==> config.mk <==
export PLATFORM = ihp-sg13g2
export DESIGN_NAME = fix_bf_sched
export DESIGN_NICKNAME = d
export VERILOG_FILES = /design/src/rtl/fix_fft_pkg.sv /design/src/rtl/fix_addr_fifo.sv /design/src/rtl/fix_bf_sched.sv
export SDC_FILE = /design/constraint.sdc
export NUM_CORES = 1
export LEC_CHECK = 0
export BUFFER_PORTS_ARGS = -buffer_cell sg13g2_buf_2
export CAP_MARGIN = 15
export CORE_AREA = 18 18 242 134
export CTS_CLUSTER_DIAMETER = 50
export DETAILED_ROUTE_END_ITERATION = 6
export DIE_AREA = 0 0 260 152
export GPL_TIMING_DRIVEN = 0
export PLACE_DENSITY = 0.88
export SLEW_MARGIN = 20
export SYNTH_ARGS = -nofsm -noshare
export SYNTH_HDL_FRONTEND = slang
export SYNTH_HIERARCHICAL = 1
export SYNTH_SLANG_ARGS = --single-unit
==> constraint.sdc <==
create_clock -name clk -period 1.6 [get_ports clk]
set_input_delay 0.08 -clock clk [delete_from_list [all_inputs] [get_ports clk]]
set_output_delay 0.08 -clock clk [all_outputs]
set_load 0.05 [all_outputs]
==> src/rtl/fix_fft_pkg.sv <==
// Shared definitions for the fixed-point FFT datapath: scheduler FSM states and the
// radix-2 DIT in-place butterfly address functions.
package fix_fft_pkg;

  typedef enum logic [1:0] {
    StIdle,
    StIssue,
    StDrain,
    StDone
  } bf_state_e;

  // Low operand index of pair k in stage s; the input is taken in bit-reversed order.
  function automatic int unsigned bf_addr_a(input int unsigned s, input int unsigned k);
    return ((k >> s) << (s + 32'd1)) + (k & ((32'd1 << s) - 32'd1));
  endfunction

  function automatic int unsigned bf_addr_b(input int unsigned s, input int unsigned k);
    return bf_addr_a(s, k) + (32'd1 << s);
  endfunction

  function automatic int unsigned bf_tw(input int unsigned log2n, input int unsigned s,
                                        input int unsigned k);
    return (k & ((32'd1 << s) - 32'd1)) << (log2n - 32'd1 - s);
  endfunction

endpackage

==> src/rtl/fix_addr_fifo.sv <==
// Small synchronous FIFO holding writeback address pairs for butterflies in flight.
// The head is visible combinationally on rdata.
module fix_addr_fifo #(
  parameter int unsigned Width = 16,
  parameter int unsigned Depth = 8
) (
  input  logic             clk,
  input  logic             rstn,
  input  logic             push,
  input  logic             pop,
  input  logic [Width-1:0] wdata,
  output logic [Width-1:0] rdata,
  output logic             full,
  output logic             empty
);

  localparam int unsigned PtrW = (Depth > 1) ? $clog2(Depth) : 1;
  localparam int unsigned CntW = $clog2(Depth + 1);

  logic [Width-1:0] mem_q [Depth];
  logic [PtrW-1:0]  wptr_q, rptr_q;
  logic [CntW-1:0]  cnt_q;
  logic             do_push, do_pop;

  assign full    = (cnt_q == CntW'(Depth));
  assign empty   = (cnt_q == '0);
  assign do_push = push && !full;
  assign do_pop  = pop && !empty;
  assign rdata   = mem_q[rptr_q];

  function automatic logic [PtrW-1:0] ptr_inc(input logic [PtrW-1:0] p);
    return (p == PtrW'(Depth - 1)) ? '0 : p + 1'b1;
  endfunction

  always_ff @(posedge clk or negedge rstn) begin
    if (!rstn) begin
      wptr_q <= '0;
      rptr_q <= '0;
      cnt_q  <= '0;
    end else begin
      if (do_push) wptr_q <= ptr_inc(wptr_q);
      if (do_pop)  rptr_q <= ptr_inc(rptr_q);
      if (do_push && !do_pop)      cnt_q <= cnt_q + 1'b1;
      else if (do_pop && !do_push) cnt_q <= cnt_q - 1'b1;
    end
  end

  // Storage needs no reset: only entries behind a valid count are ever read.
  always_ff @(posedge clk) begin
    if (do_push) mem_q[wptr_q] <= wdata;
  end

endmodule

==> src/rtl/fix_bf_sched.sv <==
// Butterfly scheduler for an in-place radix-2 DIT FFT: issues operand reads stage by
// stage, bounds butterflies in flight, and writes results back in issue order.
module fix_bf_sched
  import fix_fft_pkg::*;
#(
  parameter int unsigned LOG2N   = 8,
  parameter int unsigned MAX_OUT = 8
) (
  input  logic                     clk,
  input  logic                     rstn,
  input  logic                     start,
  output logic                     busy,
  output logic                     done,
  output logic [$clog2(LOG2N)-1:0] stage,
  output logic                     mem_rd_en,
  output logic [LOG2N-1:0]         rd_addr_a,
  output logic [LOG2N-1:0]         rd_addr_b,
  output logic [LOG2N-2:0]         tw_addr,
  output logic                     en,
  input  logic                     vld_out,
  input  logic                     overflow,
  output logic                     mem_wr_en,
  output logic [LOG2N-1:0]         wr_addr_a,
  output logic [LOG2N-1:0]         wr_addr_b,
  output logic                     ovf_sticky,
  output logic                     err
);

  localparam int unsigned AW = LOG2N;
  localparam int unsigned KW = LOG2N - 1;
  localparam int unsigned SW = $clog2(LOG2N);
  localparam int unsigned CW = $clog2(MAX_OUT + 1);

  bf_state_e       state_q, state_d;
  logic [SW-1:0]   stage_q, stage_d;
  logic [KW-1:0]   k_q, k_d;
  logic [CW-1:0]   cnt_q, cnt_d;
  logic            en_q;
  logic            ovf_q, ovf_d;
  logic            err_q, err_d;

  logic            issue, pop, start_ok, last_k, last_stage;
  logic            fifo_full, fifo_empty;
  logic [2*AW-1:0] fifo_head;

  assign start_ok   = start && (state_q == StIdle);
  assign issue      = (state_q == StIssue) && (cnt_q < CW'(MAX_OUT));
  assign pop        = vld_out && !fifo_empty;
  assign last_k     = (k_q == {KW{1'b1}});
  assign last_stage = (stage_q == SW'(LOG2N - 1));

  // Addresses are forced to zero when idle so every output reads 0 under reset.
  assign mem_rd_en = issue;
  assign rd_addr_a = issue ? AW'(bf_addr_a(32'(stage_q), 32'(k_q))) : '0;
  assign rd_addr_b = issue ? AW'(bf_addr_b(32'(stage_q), 32'(k_q))) : '0;
  assign tw_addr   = issue ? KW'(bf_tw(LOG2N, 32'(stage_q), 32'(k_q))) : '0;

  assign mem_wr_en = pop;
  assign wr_addr_a = pop ? fifo_head[2*AW-1:AW] : '0;
  assign wr_addr_b = pop ? fifo_head[AW-1:0] : '0;

  assign busy       = (state_q == StIssue) || (state_q == StDrain);
  assign done       = (state_q == StDone);
  assign stage      = stage_q;
  assign en         = en_q;
  assign ovf_sticky = ovf_q;
  assign err        = err_q;

  fix_addr_fifo #(
    .Width(2 * AW),
    .Depth(MAX_OUT)
  ) u_addr_fifo (
    .clk  (clk),
    .rstn (rstn),
    .push (issue),
    .pop  (pop),
    .wdata({rd_addr_a, rd_addr_b}),
    .rdata(fifo_head),
    .full (fifo_full),
    .empty(fifo_empty)
  );

  always_comb begin
    state_d = state_q;
    stage_d = stage_q;
    k_d     = k_q;
    unique case (state_q)
      StIdle: begin
        if (start) begin
          state_d = StIssue;
          stage_d = '0;
          k_d     = '0;
        end
      end
      StIssue: begin
        if (issue) begin
          k_d = k_q + 1'b1;
          if (last_k) begin
            state_d = StDrain;
            k_d     = '0;
          end
        end
      end
      // Stage barrier: the next stage only starts once every writeback has landed.
      StDrain: begin
        if (cnt_q == '0) begin
          if (last_stage) begin
            state_d = StDone;
          end else begin
            state_d = StIssue;
            stage_d = stage_q + 1'b1;
          end
        end
      end
      StDone:  state_d = StIdle;
      default: state_d = StIdle;
    endcase
  end

  always_comb begin
    cnt_d = cnt_q;
    if (issue && !pop)      cnt_d = cnt_q + 1'b1;
    else if (pop && !issue) cnt_d = cnt_q - 1'b1;

    ovf_d = start_ok ? 1'b0 : ovf_q;
    err_d = start_ok ? 1'b0 : err_q;
    if (vld_out && overflow)   ovf_d = 1'b1;
    if (vld_out && fifo_empty) err_d = 1'b1;
  end

  always_ff @(posedge clk or negedge rstn) begin
    if (!rstn) begin
      state_q <= StIdle;
      stage_q <= '0;
      k_q     <= '0;
      cnt_q   <= '0;
      en_q    <= 1'b0;
      ovf_q   <= 1'b0;
      err_q   <= 1'b0;
    end else begin
      state_q <= state_d;
      stage_q <= stage_d;
      k_q     <= k_d;
      cnt_q   <= cnt_d;
      en_q    <= issue;
      ovf_q   <= ovf_d;
      err_q   <= err_d;
    end
  end

  logic unused_full;
  assign unused_full = fifo_full;

endmodule

---- Word-level counts from Yosys, hierarchy flattened ----
Memory sizes are Yosys's and may differ from the RTL's.
Index checks and enable logic that the tools add are counted.
operators by class
  $add $sub $neg .......................... 13
  magnitude comparators ................... 1
  equality and inequality tests ........... 13
  shift operators ......................... 4
  multiplexer cells ....................... 30
  bitwise operators ....................... 1
  reductions and logical operators ........ 30
operator list
  operator                                                              count
  7-bit by 32-bit bitwise AND with 32-bit output                        1
  8-bit 2-to-1 mux                                                      4
  1-bit by 3-bit left shift with 32-bit output, first input constant    1
  32-bit by 32-bit left shift with 7-bit output                         1
  32-bit by 4-bit left shift with 8-bit output                          1
  7-bit by 3-bit right shift with 32-bit output                         1
  32-bit by 1-bit subtractor with 32-bit output, second input constant  1
  7-bit 2-to-1 mux                                                      4
  8-bit adder                                                           2
  4-bit 2-to-1 mux                                                      4
  3-bit 2-to-1 mux                                                      5
  7-bit case mux with 2 select lines                                    1
  2-bit nonzero test                                                    6
  1-bit logical AND                                                     11
  2-bit 2-to-1 mux                                                      5
  3-bit by 1-bit adder with 3-bit output, second input constant         3
  3-bit == test, second input constant                                  3
  4-bit by 1-bit adder with 4-bit output, second input constant         2
  4-bit zero test                                                       2
  2-bit inequality test, second input constant                          4
  2-bit case mux with 4 select lines                                    1
  4-bit AND reduction                                                   2
  4-bit by 1-bit subtractor with 4-bit output, second input constant    2
  7-bit by 1-bit adder with 7-bit output, second input constant         1
  other kinds (14)                                                      24
storage, ports and cells
  register bits after elaboration ......... 29
  RAM bits ................................ 128
  input port bits ......................... 5
  output and inout port bits .............. 49
  logic and storage cells ................. 103
  memories kept ........................... 1
memories
  memory             words  bits a word  rd ports  clocked after memory_dff  write ports  RTL line             RTL
  u_addr_fifo.mem_q  8      16           1         0                         1            fix_addr_fifo.sv:20  logic [Width-1:0] mem_q [Depth];

---- Logic depth before layout (Yosys ltp) ----
Gate-level depths: netlist of run 1.
  depth in word-level cells ............... 7
  depth in mapped cells ................... 9
  depth with buffers taken out ............ 7

---- Hierarchy ----
The synthesis of run 1 kept the hierarchy.
modules (own cells, without submodules)
  module         instances  cells each  area each (um2)  seq. area each (um2)
  fix_addr_fifo  1          424         12145.5          6760.5
  fix_bf_sched   1          201         2725.0           930.8

---- Worst setup path before layout of run 1 ----
OpenSTA, ideal clock, no wires.
  path kind ............................... register -> register
  start point ............................. register stage_q[0], in the netlist stage[0]
  end point ............................... memory u_addr_fifo.mem_q[6][5]
  library setup time ...................... 0.118 ns
  arrival time ............................ 1.633 ns
  data required time ...................... 1.482 ns
  setup slack ............................. -0.151 ns
  cell stages (with the launch flop) ...... 7
  buffers on the path ..................... 2
  period minus slack after synthesis ...... 1.751 ns
  path through ............................ dfrbpq_1 > buf_4 > or2_1 > nand2_1 > a221oi_1 > buf_1 > mux2_1
on the way
  cells in the longest elaborated chain, start to end .. 6
  elaborated cells between the ends (all ways) .. 9
  classes of those cells .................. add/sub (4); shift (3); mux (1); bitwise (1)
RTL lines
  element                                         RTL line             RTL
  from (decl)                                     fix_bf_sched.sv:35   logic [SW-1:0] stage_q, stage_d;
  from (signal assigned)                          fix_bf_sched.sv:142  stage_q <= stage_d;
  1-bit by 3-bit left shift with 32-bit output    -
  32-bit by 1-bit subtractor with 32-bit output   -
  7-bit by 32-bit bitwise AND with 32-bit output  -
  8-bit adder                                     fix_fft_pkg.sv:14    return ((k >> s) << (s + 32'd1)) + (k & ((32'd1 << s) - 32'd1));
  8-bit adder *                                   fix_fft_pkg.sv:18    return bf_addr_a(s, k) + (32'd1 << s);
  8-bit 2-to-1 mux *                              fix_bf_sched.sv:55   assign rd_addr_b = issue ? AW'(bf_addr_b(32'(stage_q), 32'(k_q))) : '0;
  net rd_addr_b[5]                                fix_bf_sched.sv:17   output logic [LOG2N-1:0] rd_addr_b,
  to (decl)                                       fix_addr_fifo.sv:20
The timed path passes the listed nets; every way through them passes the cells marked *.

---- Final worst setup path of run 1 ----
  start point ............................. register u_addr_fifo.cnt_q[2]
  end point ............................... output wr_addr_b[1]
on the way
  cells in the longest elaborated chain, start to end .. 4
RTL lines
  element                 RTL line             RTL
  from (decl)             fix_addr_fifo.sv:22  logic [CntW-1:0] cnt_q;
  from (signal assigned)  fix_addr_fifo.sv:43  if (do_push && !do_pop) cnt_q <= cnt_q + 1'b1;
  from (signal assigned)  fix_addr_fifo.sv:44  else if (do_pop && !do_push) cnt_q <= cnt_q - 1'b1;
  4-bit zero test         fix_addr_fifo.sv:26  assign empty = (cnt_q == '0);
  net fifo_empty          fix_bf_sched.sv:43   logic fifo_full, fifo_empty;
  1-bit zero test         fix_bf_sched.sv:48   assign pop = vld_out && !fifo_empty;
  1-bit logical AND       fix_bf_sched.sv:48
  8-bit 2-to-1 mux        fix_bf_sched.sv:60   assign wr_addr_b = pop ? fifo_head[AW-1:0] : '0;
  to (decl)               fix_bf_sched.sv:24   output logic [LOG2N-1:0] wr_addr_b,
The timed path passes the listed nets, and every way through them passes these cells.

==> report_table.html, run 1 <==
<table>
<tr><th>Metric</th><th>Value</th></tr>
<tr><th colspan="2">Run status</th></tr>
<tr><td>Status</td><td>complete, but fails checks</td></tr>
<tr><td>Violated checks</td><td>fanout limit, setup timing</td></tr>
<tr><th colspan="2">Global routing</th></tr>
<tr><td>Total track usage</td><td>between 10% and 20%</td></tr>
<tr><td>Overall overflow remaining after global route</td><td>0</td></tr>
<tr><td>Via count of the first global-routing pass</td><td>approximately 6400</td></tr>
<tr><td>Global-route wire length before repair</td><td>50.21 mm</td></tr>
<tr><td>Antenna violations before repair</td><td>0</td></tr>
<tr><td>Largest net degree at the start of global routing</td><td>17</td></tr>
<tr><th colspan="2">STA</th></tr>
<tr><td>Worst path setup slack after routing</td><td>-0.1376 ps</td></tr>
<tr><td>Worst Max-Slew Pin Slew</td><td>approximately 280 ps</td></tr>
<tr><td>Worst relative slew slack</td><td>slightly below 90%</td></tr>
<tr><td>Final number of max-transition violations</td><td>0</td></tr>
<tr><td>Layout Skew</td><td>about 8 ps</td></tr>
<tr><td>Final hold viol count</td><td>0</td></tr>
<tr><td>Pins over their fanout limit</td><td>1</td></tr>
<tr><td>Number of setup violations in the final report</td><td>1</td></tr>
<tr><td>Final Critical Period</td><td>approximately 1600 ps</td></tr>
<tr><td>FMAX</td><td>between 600 and 700 MHz</td></tr>
<tr><td>Post-route fraction of the period consumed by the critical path</td><td>100.0%</td></tr>
<tr><td>Setup repair after global routing missed its margin</td><td>true</td></tr>
<tr><th colspan="2">Flow run</th></tr>
<tr><td>Maxcap violations</td><td>0</td></tr>
<tr><th colspan="2">Yosys</th></tr>
<tr><td>Post-synthesis average cell area</td><td>~24 um^2</td></tr>
<tr><td>Yosys warning total</td><td>4</td></tr>
<tr><td>Netlist area before placement</td><td>~15000 um^2</td></tr>
<tr><td>Synthesized netlist cell count</td><td>624</td></tr>
<tr><th colspan="2">Setup path</th></tr>
<tr><td>WP buf/inv</td><td>7</td></tr>
<tr><td>Biggest fanout along the worst timing path</td><td>7</td></tr>
<tr><td>Capture instance of the worst register-to-register path</td><td>state_q[1]$_DFFE_PN0P_</td></tr>
<tr><td>Data required time of the worst path</td><td>around 1500 ps</td></tr>
<tr><td>CP dominant cell by count</td><td>sg13g2_buf_16</td></tr>
<tr><td>Reg-to-reg setup timing slack</td><td>about 10 ps</td></tr>
<tr><td>Top delay family on crit path</td><td>buffers and inverters</td></tr>
<tr><td>Worst Setup End Kind</td><td>output port</td></tr>
<tr><td>Total number of cells along the worst setup path</td><td>10</td></tr>
<tr><td>Element type at the critical path start</td><td>register</td></tr>
<tr><td>Worst endpoint data arrival time</td><td>1520 ps</td></tr>
<tr><td>Setup Crit Path Kind</td><td>reg -&gt; out</td></tr>
<tr><td>Start of the worst register-to-register path</td><td>state_q[0]$_DFFE_PN0P_</td></tr>
<tr><td>Ordered list of cells on the worst path</td><td>buf_8 &gt; buf_16 &gt; nor4_2 &gt; buf_1 &gt; nand2b_2 &gt; inv_4 &gt; buf_16 &gt; buf_16 &gt; and2_1 &gt; buf_8</td></tr>
<tr><td>Length in cells of the worst reg-to-reg path</td><td>17</td></tr>
<tr><td>Largest stage delay on the critical path</td><td>roughly 200 ps</td></tr>
<tr><td>Critical path's slowest cell</td><td>sg13g2_dfrbpq_2</td></tr>
<tr><th colspan="2">Worst hold path</th></tr>
<tr><td>Worst Hold Class</td><td>in -&gt; async</td></tr>
<tr><th colspan="2">Pwr</th></tr>
<tr><td>Leakage dissipation</td><td>568.7 nW</td></tr>
<tr><td>Max VDD drop</td><td>between 20 and 25 mV</td></tr>
<tr><td>Power per cell area</td><td>approximately 980 nW/um^2</td></tr>
<tr><td>Power consumption</td><td>roughly 19 mW</td></tr>
<tr><th colspan="2">Clock tree</th></tr>
<tr><td>Worst skew pair latency</td><td>about 370 ps</td></tr>
<tr><td>Post-CTS clock slew at the launch and capture registers of the worst setup and hold paths</td><td>30 ps</td></tr>
<tr><td>Number of buffers inserted during clock tree synthesis</td><td>49</td></tr>
<tr><td>Total number of clock tree sinks</td><td>157</td></tr>
<tr><td>Master cell of the clock root buffer</td><td>sg13g2_buf_8</td></tr>
<tr><td>CTS tree</td><td>built</td></tr>
<tr><td>Maximum buffer depth of the clock tree</td><td>3</td></tr>
<tr><td>H-tree levels</td><td>5</td></tr>
<tr><th colspan="2">Routing</th></tr>
<tr><td>DRT Wirelength</td><td>approximately 35 mm</td></tr>
<tr><td>Via count</td><td>6306</td></tr>
<tr><td>Drc violations</td><td>0</td></tr>
<tr><td>First DRT Iteration DRCs</td><td>between 500 and 600</td></tr>
<tr><td>Average wire per cell in the routed design</td><td>between 30 and 40 um</td></tr>
<tr><td>Via-per-instance ratio</td><td>~6.6</td></tr>
<tr><td>Post-detailed-route count of antenna-violating nets</td><td>0</td></tr>
<tr><td>First drt pass iteration count</td><td>5</td></tr>
<tr><th colspan="2">Layout</th></tr>
<tr><td>Layout area overhead</td><td>32.08%</td></tr>
<tr><td>Number of diodes added for antenna fixing</td><td>0</td></tr>
<tr><td>Net count of the finished layout</td><td>960</td></tr>
<tr><td>Fraction of layout instances using a drive strength above 1</td><td>between 20% and 30%</td></tr>
<tr><th colspan="2">Die</th></tr>
<tr><td>Chip height</td><td>152 um</td></tr>
<tr><td>Die width</td><td>260 um</td></tr>
<tr><td>Number of tapcells</td><td>0</td></tr>
<tr><td>Total Die Area</td><td>about 40000 um^2</td></tr>
<tr><td>Core Region</td><td>between 20000 and 30000 um^2</td></tr>
<tr><td>Initial core utilization</td><td>just under 60%</td></tr>
<tr><td># IOs</td><td>54</td></tr>
<tr><td>Standard-cell rows</td><td>30</td></tr>
<tr><th colspan="2">Place</th></tr>
<tr><td>Input/output buffers</td><td>53</td></tr>
<tr><td>Worst slack at placement</td><td>-919.4 ps</td></tr>
<tr><td>GPL Wtd Cong</td><td>about 0.48</td></tr>
<tr><td>HPWL after detailed placement</td><td>between 20 and 25 mm</td></tr>
</table>
[cell type report]
| cell class | instances | area [um^2] |
|---|---|---|
| plain buffers | 61 | 1208 |
| fillers | 858 | 5732 |
| clock buffers | 50 | 1511 |
| clock inverters | 3 | 16.33 |
| repair buffers | 155 | 2063 |
| multi-input cells | 387 | 6096 |
| tie cells | 128 | 929.0 |
| inverters | 16 | 101.6 |
| flip-flops and latches | 157 | 7708 |
[worst max-delay path by stage]
stage / from / to / slack, ps
floorplan: stage[2]$_DFFE_PN0P_ / u_addr_fifo/mem_q[6][3]$_DFFE_PP_ / 1
global placement: u_addr_fifo/cnt_q[2]$_DFFE_PN0P_ / u_addr_fifo/rptr_q[2]$_DFFE_PN0P_ / -240
detailed placement: u_addr_fifo/cnt_q[1]$_DFFE_PN0P_ / u_addr_fifo/rptr_q[2]$_DFFE_PN0P_ / -920
CTS: state_q[0]$_DFFE_PN0P_ / rd_addr_a[0] / 8
global route: u_addr_fifo/cnt_q[2]$_DFFE_PN0P_ / wr_addr_b[2] / -100
finish: u_addr_fifo/cnt_q[2]$_DFFE_PN0P_ / wr_addr_b[1] / -0.1
[sequential cells by signal (all words and copies together) (netlist names)]
| name | flops |
|---|---|
| u_addr_fifo/mem_q | 128 |
| u_addr_fifo/cnt_q | 4 |
| err | 1 |
| state_q | 2 |
| k_q | 7 |
| u_addr_fifo/wptr_q | 3 |
| stage | 3 |
| ovf_sticky | 1 |
| u_addr_fifo/rptr_q | 3 |
| en | 1 |
| cnt_q | 4 |
[layout by cell type, fill, tap and decap left out, types with 3 or more instances in the layout]
cell,count
sg13g2_dfrbpq_1,148
sg13g2_mux2_1,148
sg13g2_and3_1,3
sg13g2_nor2_1,21
sg13g2_buf_16,31
sg13g2_nand4_1,8
sg13g2_buf_2,45
sg13g2_or2_1,3
sg13g2_buf_8,80
sg13g2_dlygate4sd3_1,4
sg13g2_buf_4,34
sg13g2_nor2_2,6
sg13g2_a21oi_1,12
sg13g2_nor2b_1,6
sg13g2_and4_1,5
sg13g2_xnor2_1,13
sg13g2_mux4_1,34
sg13g2_nor3_2,5
sg13g2_nand3_1,11
sg13g2_inv_1,15
sg13g2_buf_1,72
sg13g2_nand2b_1,5
sg13g2_dfrbpq_2,9
sg13g2_and2_1,25
sg13g2_tiehi,128
sg13g2_nand2_2,5
sg13g2_xor2_1,3
sg13g2_a22oi_1,9
sg13g2_nor3_1,9
sg13g2_a21oi_2,8
sg13g2_nand2_1,21
sg13g2_a221oi_1,6
sg13g2_o21ai_1,14
[through the flow]
step / utilization [%] / cells / TNS, ps / cell area (um^2) / hold WS, ps
3_5_place_dp: 65.45 / 845 / -61970 / 16600 / 283.0
3_3_place_gp: 64.28 / 804 / -1028 / 16300 / 282.4
5_1_grt: 77.40 / 957 / -2347 / 19630 / 130.0
4_1_cts: 75.71 / 949 / 0 / 19200 / 96.96
2_1_floorplan: - / 751 / 0 / 15820 / 177.0
6_report: 77.40 / 957 / -0.1376 / 19630 / 141.3
[power by group]
group | internal, mW | total (mW) | switching, mW
logic | 3.65 | 6.62 | 2.97
clock network | 2.98 | 4.35 | 1.38
registers | 7.49 | 8.22 | 0.732
[routing by layer]
metal / GRT usage [%] / wire (um) / vias to the layer above
Metal1: - / - / 2936
Metal2: 27.03 / 16790 / 2936
Metal3: 17.69 / 14910 / 407
Metal4: 0.5939 / 2619 / 27
Metal5: 0 / 184 / -
[repair_timing]
action                                 4_1_cts  5_1_grt
hold buffers                                 4        0
setup endpoints to repair                  168      123
pin swaps                                   17       13
resized for setup                          131       55
setup buffers                               53       18
endpoints found under the hold margin        3        0
Note: power is estimated with default switching activity, not from simulation.
==> inputs of run 2 (changes only) <==
--- a/config.mk
+++ b/config.mk
@@ -5,6 +5,7 @@
 export SDC_FILE = /design/constraint.sdc
 export NUM_CORES = 1
 export LEC_CHECK = 0
+export ABC_AREA = 1
 export BUFFER_PORTS_ARGS = -buffer_cell sg13g2_buf_2
 export CAP_MARGIN = 15
 export CORE_AREA = 18 18 242 134
==> constraint.sdc (replaced) <==
create_clock -name clk -period 1.6 [get_ports clk]
set_input_delay 0.32 -clock clk [delete_from_list [all_inputs] [get_ports clk]]
set_output_delay 0.32 -clock clk [all_outputs]
set_load 0.05 [all_outputs]
==> run 2 against run 1 <==
Net effect: the flow still finishes with violations (fanout limit, setup timing); critical path depth is 5 higher; synthesized area is 0.56% lower; total power is 31% higher; largest power group is now combinational logic; utilization is 17 points higher; global-route usage is 7.7 points higher; first-iteration DRC count grew to 3.5 times the previous value; wire length is 110% higher; largest cell class unchanged; clock-buffer cell count stayed put; critical path type unchanged.
==> report_table.html, run 2 <==
<table>
<tr><th>Metric</th><th>Value</th></tr>
<tr><th colspan="2">Layout</th></tr>
<tr><td>Highest-count cells in the layout ignoring fill and taps</td><td>sg13g2_buf_1 (173), sg13g2_nand2_1 (164), sg13g2_o21ai_1 (158), sg13g2_dfrbpq_1 (145), sg13g2_buf_8 (138) (was sg13g2_mux2_1 (148), sg13g2_dfrbpq_1 (148), sg13g2_tiehi (128), sg13g2_buf_8 (80), sg13g2_buf_1 (72))</td></tr>
<tr><td>Fraction of layout instances using a drive strength above 1</td><td>31.22% (was 24.24%)</td></tr>
<tr><td>Number of diodes added for antenna fixing</td><td>0 (unchanged)</td></tr>
<tr><td>Final std cell area, no fill</td><td>23980 um^2 (was 19630 um^2)</td></tr>
<tr><td>Layout Cells excl Fill</td><td>1483 (was 957)</td></tr>
<tr><td>Net count of the finished layout</td><td>1486 (was 960)</td></tr>
<tr><td>Layout area overhead</td><td>62.22% (was 32.08%)</td></tr>
<tr><td>Registers with the most flip-flops</td><td>u_addr_fifo/mem_q (128), k_q (7) (unchanged)</td></tr>
<tr><td>Register containing the most flip-flops in the final layout</td><td>u_addr_fifo/mem_q (unchanged)</td></tr>
<tr><td>Number of flip-flops in the largest register</td><td>128 (unchanged)</td></tr>
<tr><td>Leading cell type in the layout, fill and taps excluded</td><td>sg13g2_buf_1</td></tr>
<tr><th colspan="2">Clock tree</th></tr>
<tr><td>CTS tree</td><td>built (unchanged)</td></tr>
<tr><td>Worst skew pair latency</td><td>380 ps (was 370 ps)</td></tr>
<tr><td>Number of buffers inserted during clock tree synthesis</td><td>49 (unchanged)</td></tr>
<tr><td>Post-CTS clock slew at the launch and capture registers of the worst setup and hold paths</td><td>30 ps (about the same)</td></tr>
<tr><td>Maximum buffer depth of the clock tree</td><td>3 (unchanged)</td></tr>
<tr><td>Total number of clock tree sinks</td><td>157 (unchanged)</td></tr>
<tr><td>H-tree levels</td><td>5 (unchanged)</td></tr>
<tr><td>Master cell of the clock root buffer</td><td>sg13g2_buf_8 (unchanged)</td></tr>
<tr><th colspan="2">Worst hold path</th></tr>
<tr><td>Worst Hold Class</td><td>in -&gt; reg (was in -&gt; async)</td></tr>
<tr><th colspan="2">Setup path</th></tr>
<tr><td>Data required time of the worst path</td><td>1280 ps (was 1520 ps)</td></tr>
<tr><td>Critical path's slowest cell</td><td>sg13g2_dfrbpq_2 (unchanged)</td></tr>
<tr><td>Element type at the critical path start</td><td>register (unchanged)</td></tr>
<tr><td>CP dominant cell by count</td><td>sg13g2_nand2_2 (was sg13g2_buf_16)</td></tr>
<tr><td>Largest stage delay on the critical path</td><td>210 ps (was 200 ps)</td></tr>
<tr><td>Setup Crit Path Kind</td><td>reg -&gt; out (unchanged)</td></tr>
<tr><td>Ordered list of cells on the worst path</td><td>buf_8 &gt; buf_16 &gt; nand2_2 &gt; o21ai_1 &gt; buf_1 &gt; nand2_2 &gt; nand3_1 &gt; buf_4 &gt; nor2_1 &gt; nor2_2 &gt; a21oi_2 &gt; nand3b_1 &gt; nand2_2 &gt; nand2_2 &gt; buf_8 (was buf_8 &gt; buf_16 &gt; nor4_2 &gt; buf_1 &gt; nand2b_2 &gt; inv_4 &gt; buf_16 &gt; buf_16 &gt; and2_1 &gt; buf_8)</td></tr>
<tr><td>Worst endpoint data arrival time</td><td>2090 ps (was 1520 ps)</td></tr>
<tr><td>Worst Setup End Kind</td><td>output port (unchanged)</td></tr>
<tr><td>Biggest fanout along the worst timing path</td><td>8 (was 7)</td></tr>
<tr><th colspan="2">Global routing</th></tr>
<tr><td>Largest net degree at the start of global routing</td><td>17 (unchanged)</td></tr>
<tr><td>Via count of the first global-routing pass</td><td>9709 (was 6395)</td></tr>
<tr><td>Overall overflow remaining after global route</td><td>0 (unchanged)</td></tr>
<tr><td>Total track usage</td><td>18.73% (was 11.05%)</td></tr>
<tr><td>Global-route wire length before repair</td><td>82.36 mm (was 50.21 mm)</td></tr>
<tr><td>Antenna violations before repair</td><td>0 (unchanged)</td></tr>
<tr><th colspan="2">Die</th></tr>
<tr><td># IOs</td><td>54 (unchanged)</td></tr>
<tr><td>Standard-cell rows</td><td>30 (unchanged)</td></tr>
<tr><td>Number of tapcells</td><td>0 (unchanged)</td></tr>
<tr><td>Chip height</td><td>152 um (unchanged)</td></tr>
<tr><td>Core Region</td><td>25370 um^2 (unchanged)</td></tr>
<tr><td>Initial core utilization</td><td>58.28% (was 58.61%)</td></tr>
<tr><td>Total Die Area</td><td>39520 um^2 (unchanged)</td></tr>
<tr><td>Die width</td><td>260 um (unchanged)</td></tr>
<tr><th colspan="2">Pwr</th></tr>
<tr><td>Leakage dissipation</td><td>439.8 nW (was 568.7 nW)</td></tr>
<tr><td>Max VDD drop</td><td>30.49 mV (was 22.12 mV)</td></tr>
<tr><td>Power per cell area</td><td>1046 nW/um^2 (was 977.7 nW/um^2)</td></tr>
<tr><th colspan="2">STA</th></tr>
<tr><td>Pins over their fanout limit</td><td>1 (unchanged)</td></tr>
<tr><td>Worst path setup slack after routing</td><td>-811.3 ps (was -0.1376 ps)</td></tr>
<tr><td>Final Critical Period</td><td>2411 ps (was 1600 ps)</td></tr>
<tr><td>Number of setup violations in the final report</td><td>177 (was 1)</td></tr>
<tr><td>FMAX</td><td>414.7 MHz (was 624.9 MHz)</td></tr>
<tr><td>Post-route fraction of the period consumed by the critical path</td><td>150.7% (was 100.0%)</td></tr>
<tr><td>Worst Max-Slew Pin Slew</td><td>352.9 ps (was 278.1 ps)</td></tr>
<tr><td>Layout Skew</td><td>11.12 ps (was 8.211 ps)</td></tr>
<tr><td>Final number of max-transition violations</td><td>0 (unchanged)</td></tr>
<tr><td>Worst relative slew slack</td><td>85.93% (was 88.91%)</td></tr>
<tr><td>Setup repair after global routing missed its margin</td><td>true (unchanged)</td></tr>
<tr><td>Final hold viol count</td><td>0 (unchanged)</td></tr>
<tr><td>Sum of negative setup slack</td><td>-60510 ps (was -0.1376 ps)</td></tr>
<tr><th colspan="2">Routing</th></tr>
<tr><td>First drt pass iteration count</td><td>6 (was 5)</td></tr>
<tr><td>Post-detailed-route count of antenna-violating nets</td><td>0 (unchanged)</td></tr>
<tr><td>DRT Wirelength</td><td>72.84 mm (was 34.50 mm)</td></tr>
<tr><td>Drc violations</td><td>0 (unchanged)</td></tr>
<tr><td>Via count</td><td>11920 (was 6306)</td></tr>
<tr><td>First DRT Iteration DRCs</td><td>2044 (was 586)</td></tr>
<tr><td>Via-per-instance ratio</td><td>8.040 (was 6.589)</td></tr>
<tr><td>Wire length the detailed router placed on Metal2</td><td>24.98 mm (was 16.79 mm)</td></tr>
<tr><td>Average wire per cell in the routed design</td><td>49.12 um (was 36.05 um)</td></tr>
<tr><td>Routed Metal3 length</td><td>27.67 mm (was 14.91 mm)</td></tr>
<tr><td>Amount of wire on Metal4 after detailed routing</td><td>15.80 mm (was 2.619 mm)</td></tr>
<tr><th colspan="2">Yosys</th></tr>
<tr><td>Synthesized netlist cell count</td><td>958 (was 624)</td></tr>
<tr><td>Netlist area before placement</td><td>14780 um^2 (was 14870 um^2)</td></tr>
<tr><td>Post-synthesis average cell area</td><td>15.43 um^2 (was 23.82 um^2)</td></tr>
<tr><td>Yosys warning total</td><td>4 (unchanged)</td></tr>
<tr><th colspan="2">Place</th></tr>
<tr><td>GPL Wtd Cong</td><td>0.5394 (was 0.4811)</td></tr>
<tr><td>Cells after DPL</td><td>1197 (was 845)</td></tr>
<tr><td>HPWL after detailed placement</td><td>30.07 mm (was 21.99 mm)</td></tr>
<tr><td>Cell area reported after detailed placement</td><td>16650 um^2 (was 16600 um^2)</td></tr>
<tr><td>Input/output buffers</td><td>53 (unchanged)</td></tr>
<tr><th colspan="2">Flow run</th></tr>
<tr><td>Maxcap violations</td><td>0 (unchanged)</td></tr>
<tr><th colspan="2">Run status</th></tr>
<tr><td>Violated checks</td><td>fanout limit, setup timing (unchanged)</td></tr>
<tr><td>Status</td><td>complete, but fails checks (unchanged)</td></tr>
</table>
==> run 2: final timing paths <==
check | start | endpoint | slack [ps] | cells after the start
setup / recovery | stage[0]$_DFFE_PN0P_ | rd_addr_b[4] | -810 | 15
hold / removal | overflow | ovf_sticky$_DFFE_PN0P_ | 160 | 3
setup reg to reg | k_q[6]$_DFFE_PN0P_ | u_addr_fifo/mem_q[2][3]$_DFFE_PP_ | -590 | 13
hold reg to reg | u_addr_fifo/mem_q[3][0]$_DFFE_PP_ | u_addr_fifo/mem_q[3][0]$_DFFE_PP_ | 300 | 2
max in group asynchronous | rstn | u_addr_fifo/rptr_q[2]$_DFFE_PN0P_ | 500 | 4
min in group asynchronous | rstn | stage[1]$_DFFE_PN0P_ | 440 | 2
==> run 2: area by class of cell <==
class	instances	area [um^2]
inverters	89	720.3
flip-flops and latches	157	7713
fillers	341	1386
clock buffers	50	1511
clock inverters	3	16.33
plain buffers	50	1103
tie cells	128	929.0
repair buffers	352	5594
multi-input cells	654	6392
==> run 2: through the flow <==
step           util (%)  worst slack (ps)  hold slack (ps)  total power [mW]
2_1_floorplan         -            -38.72            260.2             11.44
3_3_place_gp      63.97            -352.8            272.5             13.02
3_5_place_dp      65.66            -880.9            273.5             13.51
4_1_cts           85.29            -404.5            97.26             21.07
5_1_grt           94.54            -905.3            134.2             25.36
6_report          94.54            -811.3            157.4             25.08
==> run 2: layer usage <==
layer | up-vias | track usage, % | share of wire, %
Metal1 | 4244 | - | -
Metal2 | 5268 | 42.71 | 34
Metal3 | 1976 | 28.61 | 38
Metal4 | 435 | 4.542 | 22
Metal5 | - | 1.068 | 6.0
==> run 2: what timing repair did <==
action                                  4_1_cts  5_1_grt
gates cloned                                  0        0
pin swaps                                    77      129
hold buffers                                  0        0
endpoints found under the setup margin      173      179
resized for setup                           364      252
setup buffers                               189      130
==> run 2: worst max-delay path: cells and delay by family (launching register included) <==
kind / cells / cell delay (ps)
compound gates: 2 / 160
simple gates: 8 / 790
flops: 1 / 210
buf+inv: 5 / 530
==> run 2: power by group <==
part	internal, mW	switching (mW)
combinational	5.67	6.92
sequential	7.11	0.787
clock	2.98	1.61
total	15.8	9.31
